File: src/rtl/ob_pkg.sv
// Shared order-book types: quantities and the matcher's registered trade decision.
package ob_pkg;

  localparam int unsigned QTY_W = 16;

  typedef logic [QTY_W-1:0] quantity_t;

  typedef enum logic [1:0] {
    MK_ASK_LM_BID = 2'd0,
    LM_ASK_MK_BID = 2'd1,
    MK_ASK_MK_BID = 2'd2
  } match_kind_t;

  typedef struct packed {
    match_kind_t kind;
    logic        ask_consumed;
    logic        bid_consumed;
    quantity_t   quantity;
    quantity_t   remainder;
  } search_result_t;

endpackage

File: src/rtl/ob_cntrl_mk_seq.sv
// Match-sweep sequencer: query, capture, emit and retire trades until empty, limit or stop.
module ob_cntrl_mk_seq
  import ob_pkg::*;
#(
  parameter int unsigned MAX_TRADES    = 16,
  parameter int unsigned SETTLE_CYCLES = 2
) (
  input  logic                                clk,
  input  logic                                rst_n,
  input  logic                                start,
  input  logic                                stop,
  output logic                                busy,
  output logic                                trade_qry,
  input  logic                                trade_vld_r,
  input  search_result_t                      trade_r,
  output logic                                trade_out_vld,
  input  logic                                trade_out_rdy,
  output search_result_t                      trade_out_r,
  output logic                                lm_bid_pop,
  output logic                                lm_ask_pop,
  output logic                                mk_bid_pop,
  output logic                                mk_ask_pop,
  output logic                                lm_bid_upd,
  output logic                                lm_ask_upd,
  output logic                                mk_bid_upd,
  output logic                                mk_ask_upd,
  output quantity_t                           upd_quantity,
  output logic                                done,
  output logic [$clog2(MAX_TRADES+1)-1:0]     done_cnt,
  output logic [1:0]                          done_reason
);

  localparam int unsigned CNT_W = $clog2(MAX_TRADES + 1);
  localparam int unsigned SET_W = $clog2(SETTLE_CYCLES + 1);

  localparam logic [1:0] REASON_EMPTY = 2'd0;
  localparam logic [1:0] REASON_LIMIT = 2'd1;
  localparam logic [1:0] REASON_STOP  = 2'd2;

  typedef enum logic [2:0] {
    IDLE   = 3'd0,
    QRY    = 3'd1,
    WAIT   = 3'd2,
    EMIT   = 3'd3,
    SETTLE = 3'd4,
    DONE   = 3'd5
  } state_t;

  state_t         state, state_nxt;
  logic [CNT_W-1:0] trade_cnt, trade_cnt_nxt;
  logic [SET_W-1:0] settle_cnt, settle_cnt_nxt;
  logic           stop_r, stop_nxt;
  search_result_t hold, hold_nxt;
  logic [CNT_W-1:0] done_cnt_nxt;
  logic [1:0]     done_reason_nxt;
  logic           accept;
  logic           ask_mk, bid_lm, ask_upd, bid_upd;

  // State and datapath registers
  always_ff @(posedge clk or negedge rst_n) begin
    if (!rst_n) begin
      state       <= IDLE;
      trade_cnt   <= '0;
      settle_cnt  <= '0;
      stop_r      <= 1'b0;
      hold        <= '0;
      done_cnt    <= '0;
      done_reason <= '0;
    end else begin
      state       <= state_nxt;
      trade_cnt   <= trade_cnt_nxt;
      settle_cnt  <= settle_cnt_nxt;
      stop_r      <= stop_nxt;
      hold        <= hold_nxt;
      done_cnt    <= done_cnt_nxt;
      done_reason <= done_reason_nxt;
    end
  end

  assign accept = (state == EMIT) && trade_out_rdy;

  // Next-state logic
  always_comb begin
    state_nxt       = state;
    trade_cnt_nxt   = trade_cnt;
    settle_cnt_nxt  = settle_cnt;
    stop_nxt        = stop_r;
    hold_nxt        = hold;
    done_cnt_nxt    = done_cnt;
    done_reason_nxt = done_reason;

    if ((state != IDLE) && stop) stop_nxt = 1'b1;

    case (state)
      IDLE: begin
        stop_nxt = 1'b0;
        if (start) begin
          state_nxt     = QRY;
          trade_cnt_nxt = '0;
        end
      end
      QRY: state_nxt = WAIT;
      WAIT: begin
        if (trade_vld_r) begin
          hold_nxt  = trade_r;
          state_nxt = EMIT;
        end else begin
          state_nxt       = DONE;
          done_cnt_nxt    = trade_cnt;
          done_reason_nxt = REASON_EMPTY;
        end
      end
      EMIT: begin
        if (accept) begin
          trade_cnt_nxt  = trade_cnt + CNT_W'(1);
          settle_cnt_nxt = SET_W'(SETTLE_CYCLES);
          state_nxt      = SETTLE;
        end
      end
      SETTLE: begin
        settle_cnt_nxt = settle_cnt - SET_W'(1);
        if (settle_cnt == SET_W'(1)) begin
          if (trade_cnt == CNT_W'(MAX_TRADES)) begin
            state_nxt       = DONE;
            done_cnt_nxt    = trade_cnt;
            done_reason_nxt = REASON_LIMIT;
          end else if (stop_r) begin
            state_nxt       = DONE;
            done_cnt_nxt    = trade_cnt;
            done_reason_nxt = REASON_STOP;
          end else begin
            state_nxt = QRY;
          end
        end
      end
      DONE:    state_nxt = IDLE;
      default: state_nxt = IDLE;
    endcase
  end

  // Side decode: a malformed "neither consumed" trade updates only the ask side
  always_comb begin
    ask_mk       = 1'b0;
    bid_lm       = 1'b0;
    ask_upd      = 1'b0;
    bid_upd      = 1'b0;
    lm_bid_pop   = 1'b0;
    lm_ask_pop   = 1'b0;
    mk_bid_pop   = 1'b0;
    mk_ask_pop   = 1'b0;
    lm_bid_upd   = 1'b0;
    lm_ask_upd   = 1'b0;
    mk_bid_upd   = 1'b0;
    mk_ask_upd   = 1'b0;
    upd_quantity = '0;
    if (accept) begin
      ask_mk     = (hold.kind != LM_ASK_MK_BID);
      bid_lm     = (hold.kind == MK_ASK_LM_BID);
      ask_upd    = !hold.ask_consumed;
      bid_upd    = !hold.bid_consumed && hold.ask_consumed;
      mk_ask_pop = ask_mk && hold.ask_consumed;
      lm_ask_pop = !ask_mk && hold.ask_consumed;
      mk_bid_pop = !bid_lm && hold.bid_consumed;
      lm_bid_pop = bid_lm && hold.bid_consumed;
      mk_ask_upd = ask_mk && ask_upd;
      lm_ask_upd = !ask_mk && ask_upd;
      mk_bid_upd = !bid_lm && bid_upd;
      lm_bid_upd = bid_lm && bid_upd;
      if (ask_upd || bid_upd) upd_quantity = hold.remainder;
    end
  end

  assign busy          = (state != IDLE);
  assign trade_qry     = (state == QRY);
  assign trade_out_vld = (state == EMIT);
  assign trade_out_r   = hold;
  assign done          = (state == DONE);

endmodule

File: config.mk
export PLATFORM = ihp-sg13g2
export DESIGN_NAME = ob_cntrl_mk_seq
export DESIGN_NICKNAME = d
export VERILOG_FILES = /design/src/rtl/ob_pkg.sv /design/src/rtl/ob_cntrl_mk_seq.sv
export SDC_FILE = /design/constraint.sdc
export NUM_CORES = 1
export LEC_CHECK = 0
export BUFFER_PORTS_ARGS = -buffer_cell sg13g2_buf_2
export CAP_MARGIN = 40
export CORE_MARGIN = 17
export CORE_UTILIZATION = 45
export DETAILED_ROUTE_END_ITERATION = 6
export GPL_ROUTABILITY_DRIVEN = 0
export GPL_TIMING_DRIVEN = 0
export PLACE_DENSITY = 0.75
export SLEW_MARGIN = 20
export SYNTH_ARGS = -nofsm -noshare
export SYNTH_HDL_FRONTEND = slang
export SYNTH_SLANG_ARGS = --single-unit
File: constraint.sdc
create_clock -name clk -period 2.2 [get_ports clk]
set_input_delay 0.22 -clock clk [delete_from_list [all_inputs] [get_ports clk]]
set_output_delay 0.22 -clock clk [all_outputs]
set_load 0.02 [all_outputs]
==> flow_metrics.py, run 1 <==
metrics = {
    "timing": {
        "fin_skew_ps": 7.67,
        "finalHoldViolations": 0,
        "timing.setup.tns_ps": 0,
        "max_freq_ghz": 0.560,
        "setup_viol": 0,
        "fin_crit_sh_pct": 81.2,
        "worst_pin_slew_ps": 282,
        "rsz0062_at_grt": "no",
        "drv_fanout": 0,
        "fin_crit_ps": 1790,
        "slew_viol_final": 0,
        "max_slew_margin_pct": 88.7,
    },
    "global_routing": {
        "grt_max_degree": 9,
        "use_metal3_pct": 11.7,
        "grt_pass1_vias": 2193,
        "gr-total-overflow": 0,
        "grtUsagemetal4_pct": 0,
        "antenna_found_initial": 0,
        "use_metal2_pct": 18.6,
        "grt_pass1_wl_mm": 14.9,
        "grt_use_total_pct": 7.39,
        "busiest_layer": "Metal2",
    },
    "critical_path": {
        "critPathKind": "flip-flop to primary output",
        "end_kind": "primary output",
        "startpoint_type": "flip-flop",
        "cp.required_ps": 1980,
        "reg2regPathDepth": 9,
        "cp_max_fo": 8,
        "arrival_ps": 1570,
    },
    "route": {
        "drtIter0Drc": 112,
        "routed_via_density": 5.76,
        "dr.pass1.iters": 4,
        "postRouteAntennaNets": 0,
        "wl_per_cell_um": 27.9,
        "drc": 0,
        "wirelength_mm": 9.95,
        "vias": 2058,
    },
    "synth": {
        "synth.largest_area_cell": "dfrbpq_1",
        "syn_inst": 215,
        "syn_area_um2": 4630,
        "synth.net_count": 257,
        "netlist_top_cells_count": "54 x dfrbpq_1, 44 x mux2_1, 18 x and2_1",
        "synth-seq-area-share_pct": 57.2,
        "yosys.area.top_type_share_pct": 57.2,
        "synthTopCellsByArea": "dfrbpq_1 57%, mux2_1 17%, and2_1 3.5%, buf_8 3.1%, nand3_1 2.2%",
        "synth-seq-cells": 54,
        "synth.most_common_cell": "dfrbpq_1",
        "synthFlopType": "dfrbpq_1",
        "avgSynthCellArea_um2": 21.5,
        "yosys_warnings": 1,
        "yosys.cell_types.count": 31,
    },
    "final_layout": {
        "fin_nets": 399,
        "drive_above_1_share_pct": 39.2,
        "instances_no_fill": 357,
        "syn_to_final_growth_pct": 28.0,
        "diodes": 0,
    },
    "clocking": {
        "holdBufCountCts": 0,
        "cts.sinks": 54,
        "cts_setup_buffers": 0,
        "clk_pin_slew_ps": 50,
        "insertion_delay_ps": 230,
        "tritoncts": "built",
        "htree_levels": 3,
        "cts_root_buf": "buf_4",
        "cts_resized": 0,
        "cts_inserted_buffers": 9,
        "clockBufferDepth": 2,
    },
    "placement": {
        "port_buffers": 112,
        "dp_hpwl_mm": 8.15,
        "dp_cells": 346,
    },
    "pwr": {
        "irDropWorstVdd_v": 0.00425,
        "finalPower_mw": 3.76,
        "power_density_nw_per_um2": 635,
        "leakage_nw": 287,
    },
    "floorplan": {
        "start_util_pct": 46.7,
        "taps": 0,
        "die_area_um2": 18300,
        "num_io_pins": 113,
        "die-height_um": 135,
        "core_um2": 9910,
        "die_w_um": 135,
        "std_cell_rows": 26,
    },
    "run_status": {
        "outcome": "finished, final reports clean",
    },
    "min_path": {
        "holdPathStages": 2,
        "hold_class": "input port to flip-flop",
    },
    "run": {
        "cap_violations": 0,
    },
}
==> registers in the layout (all words and copies together), names as in the netlist <==
name,cells
state,3
stop_r,1
trade_cnt,5
trade_out_r,36
settle_cnt,2
done_reason,2
done_cnt,5
==> through the flow <==
| step | hold WS [ps] | util [%] | setup slack [ps] | area [µm²] |
|---|---|---|---|---|
| 4_1_cts | 161 | 59.8 | 378 | 5920 |
| 6_report | 172 | 59.8 | 414 | 5920 |
| 2_1_floorplan | 281 | - | 1030 | 4630 |
| 3_3_place_gp | 277 | 57.0 | 960 | 5640 |
| 3_5_place_dp | 284 | 58.4 | 473 | 5780 |
| 5_1_grt | 150 | 59.8 | 224 | 5920 |
==> cells by family (layout without fill, tap and decap cells) <==
kind of cell           Yosys count  count (layout)  share of synthesized area, %
AND/OR/NAND/NOR                 77              77                          15.5
flip-flops                      54              54                          57.2
multiplexers                    44              44                          17.2
buffers and inverters           20             162                          5.29
AO/OA/AOI/OAI                   20              20                          4.78
==> metal layers <==
metal   part of all wire [%]  routed length, µm  vias up
Metal3                    44               4390       48
Metal2                    53               5280      937
Metal1                     -                  -     1073
Metal4                   2.8                279        0
Metal5                     0                  0        -
==> cell type report <==
class                           count  area (µm²)
Buffer                             11         196
Clock buffer                        9         131
Clock inverter                      2        10.9
Fill cell                         525        3980
Inverter                            9        49.0
Multi-Input combinational cell    141        1740
Sequential cell                    54        2650
Timing Repair Buffer              131        1150
==> cell usage in the layout (no fill, tap or decap), types with 3 or more instances in the layout <==
| master | instances |
|---|---|
| inv_1 | 11 |
| nor3_1 | 9 |
| nand2_2 | 3 |
| a21o_1 | 6 |
| nor2_1 | 8 |
| nand2_1 | 9 |
| dfrbpq_1 | 54 |
| buf_4 | 11 |
| buf_2 | 114 |
| nand2b_1 | 3 |
| o21ai_1 | 6 |
| buf_8 | 6 |
| nand3_1 | 11 |
| buf_1 | 20 |
| nor2b_1 | 4 |
| a22oi_1 | 4 |
| mux2_1 | 44 |
| and2_1 | 18 |
==> where the power goes <==
part | switching, mW | total, mW | internal, mW
Combinational | 0.651 | 1.30 | 0.649
Clock | 0.205 | 0.359 | 0.154
Sequential | 0.202 | 2.10 | 1.90
Total | 1.06 | 3.76 | 2.70
==> worst max-delay path: stages (launching register included) <==
cell      delay (ps)
dfrbpq_1         190
buf_2             90
buf_1            160
nand3_1          100
buf_4            120
a21oi_2          170
buf_8            130
buf_1            150
and2_1           130
buf_2            100
==> final timing paths <==
check                      slack (ps)                to            from
setup / recovery                  410  upd_quantity[13]        state[0]
max in group asynchronous        1340    trade_out_r[8]           rst_n
setup reg to reg                  450   trade_out_r[19]        state[2]
hold reg to reg                   290    done_reason[1]  done_reason[1]
hold / removal                    170   trade_out_r[31]     trade_r[31]
min in group asynchronous         300   trade_out_r[20]           rst_n
Power figures use the tool's default switching activity.
==> run 2: changes to the inputs <==
--- a/config.mk
+++ b/config.mk
@@ -12,7 +12,7 @@
 export DETAILED_ROUTE_END_ITERATION = 6
 export GPL_ROUTABILITY_DRIVEN = 0
 export GPL_TIMING_DRIVEN = 0
-export PLACE_DENSITY = 0.75
+export PLACE_DENSITY = 0.78
 export SLEW_MARGIN = 20
 export SYNTH_ARGS = -nofsm -noshare
 export SYNTH_HDL_FRONTEND = slang
==> constraint.sdc (replaced) <==
create_clock -name clk -period 1.6 [get_ports clk]
set_input_delay 0.16 -clock clk [delete_from_list [all_inputs] [get_ports clk]]
set_output_delay 0.16 -clock clk [all_outputs]
set_load 0.02 [all_outputs]
==> run 2 against run 1 <==
Net effect: combinational power increased by 39%; hold slack worse by 75 ps; first-iteration DRC count up 13%; sequential cell count unchanged; clock power rose by 36%; routed wire length is 0.43% higher; register-to-register slack got worse by 360 ps; sequential power increased by 38%; clock skew down 1.8 ps.
==> flow_metrics.py, run 2 (synthesis results as in run 1) <==
metrics = {
    "global_routing": {
        "grt_use_total_pct": 7.39,
        "gr-total-overflow": 0,
        "antenna_found_initial": 0,
        "grt_pass1_vias": 2195,
        "grt_max_degree": 9,
        "grt_pass1_wl_mm": 14.9,
    },
    "route": {
        "wirelength_mm": 9.99,
        "postRouteAntennaNets": 0,
        "vias": 2028,
        "routed_via_density": 5.66,
        "drtIter0Drc": 126,
        "drc": 0,
        "dr.pass1.iters": 6,
        "wl_per_cell_um": 27.9,
    },
    "floorplan": {
        "die_area_um2": 18300,
        "die-height_um": 135,
        "taps": 0,
        "die_w_um": 135,
        "start_util_pct": 46.7,
        "std_cell_rows": 26,
        "core_um2": 9910,
        "num_io_pins": 113,
    },
    "final_layout": {
        "diodes": 0,
        "layout_commonest_cell": "buf_2",
        "fin_nets": 400,
        "utilization_pct": 60.2,
        "drive_above_1_share_pct": 41.6,
        "largest_reg_flops": 36,
        "syn_to_final_growth_pct": 28.9,
        "instances_no_fill": 358,
        "design_area_um2": 5960,
        "final_cell_mix": "120 x buf_2, 54 x dfrbpq_1, 44 x mux2_1",
    },
    "clocking": {
        "clk_pin_slew_ps": 50,
        "clockBufferDepth": 2,
        "insertion_delay_ps": 230,
        "htree_levels": 3,
        "cts_inserted_buffers": 9,
        "cts.sinks": 54,
        "cts_root_buf": "buf_4",
        "tritoncts": "built",
    },
    "placement": {
        "pre_cts_slack_ps": -174,
        "dp_hpwl_mm": 8.17,
        "dp_cells": 346,
        "port_buffers": 112,
        "dpl_cell_area_um2": 5780,
    },
    "critical_path": {
        "end_kind": "flip-flop",
        "crit_chain": "nor2b_2 > buf_8 > buf_2 > and2_1 > buf_8 > buf_2 > buf_8 > buf_2 > mux2_1",
        "arrival_ps": 1620,
        "r2r-end": "trade_out_r[22]",
        "r2r-start": "state[2]",
        "startpoint_type": "flip-flop",
        "max_stage_delay_ps": 250,
        "r2r_setup_slack_ps": 90,
        "cp_slowest_cell": "dfrbpq_1",
        "cp.required_ps": 1710,
        "crit_buf_inv": 6,
        "reg2regPathDepth": 9,
        "critPathKind": "flip-flop to flip-flop",
        "cp_max_fo": 8,
        "setup.worst_path.start": "state[2]",
        "cp_top_family": "buffers and inverters",
    },
    "timing": {
        "max_freq_ghz": 0.663,
        "fin_crit_ps": 1510,
        "drv_fanout": 0,
        "fin_skew_ps": 5.87,
        "setup_viol": 0,
        "timing.setup.tns_ps": 0,
        "max_slew_margin_pct": 89.1,
        "setup_ws_ps": 91.7,
        "finalHoldViolations": 0,
        "fin_crit_sh_pct": 94.3,
        "slew_viol_final": 0,
        "worst_pin_slew_ps": 274,
        "rsz0062_at_grt": "no",
    },
    "min_path": {
        "holdPathStages": 3,
        "hold_end": "stop_r",
        "hold_class": "input port to flip-flop",
        "worst_hold_startpoint": "stop",
    },
    "pwr": {
        "power_density_nw_per_um2": 871,
        "leakage_nw": 286,
        "irDropWorstVdd_v": 0.00883,
    },
    "run": {
        "cap_violations": 0,
    },
    "run_status": {
        "outcome": "finished, final reports clean",
    },
}
[run 2: cell types whose count changed in the layout (fill, tap and decap cells not counted), sizes merged]
cell,previous run,this run
buf,151,152
[run 2: repair_timing]
item | 4_1_cts | 5_1_grt
resized for setup | 6 | 4
pin swaps | 0 | 0
endpoints found under the setup margin | 33 | 10
hold buffers | 0 | 0
setup buffers | 1 | 0
[run 2: worst max-delay path by stage]
| stage | endpoint | slack [ps] | cells past startpoint |
|---|---|---|---|
| 5_1_grt | lm_bid_upd | 3 | 7 |
| 4_1_cts | lm_bid_upd | 10 | 7 |
| 2_1_floorplan | lm_bid_upd | 490 | 5 |
| 3_5_place_dp | trade_out_r[16] | -170 | 9 |
| 6_report | trade_out_r[22] | 90 | 9 |
| 3_3_place_gp | upd_quantity[9] | 450 | 7 |
[run 2: layer usage]
metal	routed length (µm)	vias up	GRT usage, %	part of all wire (%)
Metal1	-	1079	-	-
Metal2	5600	927	19.7	56
Metal3	4270	22	10.9	43
Metal4	120	0	0	1.2
Metal5	0	-	0	0
[run 2: stage by stage]
stage,hold WS (ps),total power [mW]
floorplan,257,4.00
global placement,276,4.64
detailed placement,287,4.72
CTS,81.7,5.22
global route,70.6,5.45
finish,97.1,5.19
[run 2: final cells by class]
class	count	area (µm²)
Inverter	9	49.0
Fill cell	525	3940
Buffer	11	196
Multi-Input combinational cell	141	1750
Clock buffer	9	131
Sequential cell	54	2650
Timing Repair Buffer	132	1180
Clock inverter	2	10.9
[run 2: power by group]
part	total (mW)	switching, mW	internal, mW
registers	2.90	0.288	2.61
logic	1.81	0.899	0.907
clock network	0.487	0.276	0.211
total	5.19	1.46	3.73
[run 2: worst reg2reg max path, stage delays in order (launching register included)]
cell,delay [ps]
dfrbpq_1,250
nor2b_2,100
buf_8,90
buf_2,120
and2_1,130
buf_8,80
buf_2,160
buf_8,120
buf_2,150
mux2_1,190
==> run 3: changes to the inputs <==
--- a/config.mk
+++ b/config.mk
@@ -12,7 +12,7 @@
 export DETAILED_ROUTE_END_ITERATION = 6
 export GPL_ROUTABILITY_DRIVEN = 0
 export GPL_TIMING_DRIVEN = 0
-export PLACE_DENSITY = 0.78
+export PLACE_DENSITY = 0.75
 export SLEW_MARGIN = 20
 export SYNTH_ARGS = -nofsm -noshare
 export SYNTH_HDL_FRONTEND = slang
==> constraint.sdc (replaced) <==
create_clock -name clk -period 1.4 [get_ports clk]
set_input_delay 0.14 -clock clk [delete_from_list [all_inputs] [get_ports clk]]
set_output_delay 0.14 -clock clk [all_outputs]
set_load 0.02 [all_outputs]
==> run 3 against run 2 <==
Net effect: highest routed layer unchanged; design area increased by 3.7%; global-route usage increased by 0.062 points; hold slack got worse by 4.4 ps; critical path depth decreased by 2.
==> flow_metrics.py, run 3 (synthesis results as in run 1) <==
metrics = {
    "timing": {
        "max_freq_ghz": 0.735,
        "setup_ws_ps": 40.0,
        "fin_crit_sh_pct": 97.1,
        "fin_skew_ps": 7.09,
        "max_slew_margin_pct": 89.8,
        "drv_fanout": 0,
        "finalHoldViolations": 0,
        "fin_crit_ps": 1360,
        "worst_pin_slew_ps": 256,
        "timing.setup.tns_ps": 0,
        "slew_viol_final": 0,
        "setup_viol": 0,
        "rsz0062_at_grt": "yes",
    },
    "floorplan": {
        "die_w_um": 135,
        "die-height_um": 135,
        "start_util_pct": 46.7,
        "taps": 0,
        "core_um2": 9910,
        "die_area_um2": 18300,
        "num_io_pins": 113,
        "std_cell_rows": 26,
    },
    "pwr": {
        "irDropWorstVdd_v": 0.00800,
        "power_density_nw_per_um2": 982,
        "leakage_nw": 278,
    },
    "global_routing": {
        "grt_max_degree": 9,
        "busiest_layer": "Metal2",
        "use_metal2_pct": 18.7,
        "gr-total-overflow": 0,
        "grtUsagemetal4_pct": 0,
        "grt_pass1_vias": 2216,
        "antenna_found_initial": 0,
        "grt_use_total_pct": 7.45,
        "use_metal3_pct": 11.9,
        "grt_pass1_wl_mm": 15.0,
    },
    "critical_path": {
        "crit_chain": "nor2b_2 > buf_8 > buf_16 > and3_2 > nand2_2 > nor4_2 > buf_2",
        "end_kind": "primary output",
        "cp_top_family": "simple AND/OR/NAND/NOR gates",
        "cp.required_ps": 1260,
        "critPathKind": "flip-flop to primary output",
        "startpoint_type": "flip-flop",
        "arrival_ps": 1220,
        "max_stage_delay_ps": 200,
        "crit_buf_inv": 3,
        "cp_max_fo": 5,
        "cp_slowest_cell": "dfrbpq_1",
    },
    "run_status": {
        "outcome": "finished, final reports clean",
    },
    "final_layout": {
        "final_cell_mix": "109 x buf_2, 52 x dfrbpq_1, 44 x mux2_1",
        "diodes": 0,
        "syn_to_final_growth_pct": 33.7,
        "layout_commonest_cell": "buf_2",
        "utilization_pct": 62.5,
        "largest_reg_flops": 36,
        "drive_above_1_share_pct": 41.9,
        "fin_nets": 405,
        "nFillCells": 510,
    },
    "route": {
        "vias": 2064,
        "routed_via_density": 5.69,
        "drc": 0,
        "wirelength_mm": 10.2,
        "wl_per_cell_um": 28.0,
        "dr.pass1.iters": 4,
        "postRouteAntennaNets": 0,
        "drtIter0Drc": 136,
    },
    "clocking": {
        "htree_levels": 3,
        "insertion_delay_ps": 230,
        "cts_inserted_buffers": 9,
        "tritoncts": "built",
        "clk_pin_slew_ps": 50,
        "cts_root_buf": "buf_4",
        "clockBufferDepth": 2,
        "cts.sinks": 54,
    },
    "min_path": {
        "hold_class": "input port to flip-flop",
    },
    "placement": {
        "pre_cts_slack_ps": -327,
        "dp_hpwl_mm": 8.15,
        "port_buffers": 112,
    },
    "run": {
        "cap_violations": 0,
    },
}
## run 3: final cells by class
class	instances	area (µm²)	share of cell area [%]
plain buffers	10	187	3.02
repair buffers	138	1410	22.8
multi-input cells	141	1750	28.3
clock inverters	2	10.9	0.176
inverters	9	49.0	0.792
flip-flops and latches	54	2650	42.8
clock buffers	9	131	2.11
## run 3: worst register-to-register path: stages, from the launching register on
cell and delay, ps:
dfrbpq_1 200, nor2b_2 130, buf_8 90, buf_16 60, and2_1 90, buf_8 80, buf_4 130, buf_8 100
buf_4 120, mux2_1 170
## run 3: path summary, 6_finish.rpt
path,depth (start not counted),end,slack (ps),start
min in group asynchronous,2,trade_out_r[20],200,rst_n
max reg2reg,9,trade_out_r[18],110,state[1]
min reg2reg,2,done_reason[1],290,done_reason[1]
min,2,trade_out_r[31],90,trade_r[31]
max in group asynchronous,4,trade_out_r[8],620,rst_n
max,7,lm_bid_upd,40,state[1]
## run 3: timing repair
item	CTS	global route
pin swaps	2	2
gates cloned	0	0
hold buffers	0	0
resized for setup	20	11
setup buffers	3	4
setup endpoints to repair	52	43
## run 3: through the flow
step	hold slack, ps	power, mW	std cells	area [µm²]
floorplan	237	4.57	215	4630
global placement	277	5.30	327	5640
detailed placement	284	5.40	346	5780
CTS	81.0	6.03	359	6030
global route	70.3	6.38	363	6190
finish	92.6	6.08	363	6190
## run 3: layer usage
metal	vias to the layer above	routed length (µm)
Metal1	1081	-
Metal2	938	5440
Metal3	45	4430
Metal4	0	298
Metal5	-	0
## run 3: power breakdown
group	internal [mW]	switching, mW	total, mW
clock	0.242	0.324	0.566
sequential	2.99	0.338	3.33
combinational	1.14	1.04	2.18
total	4.37	1.71	6.08
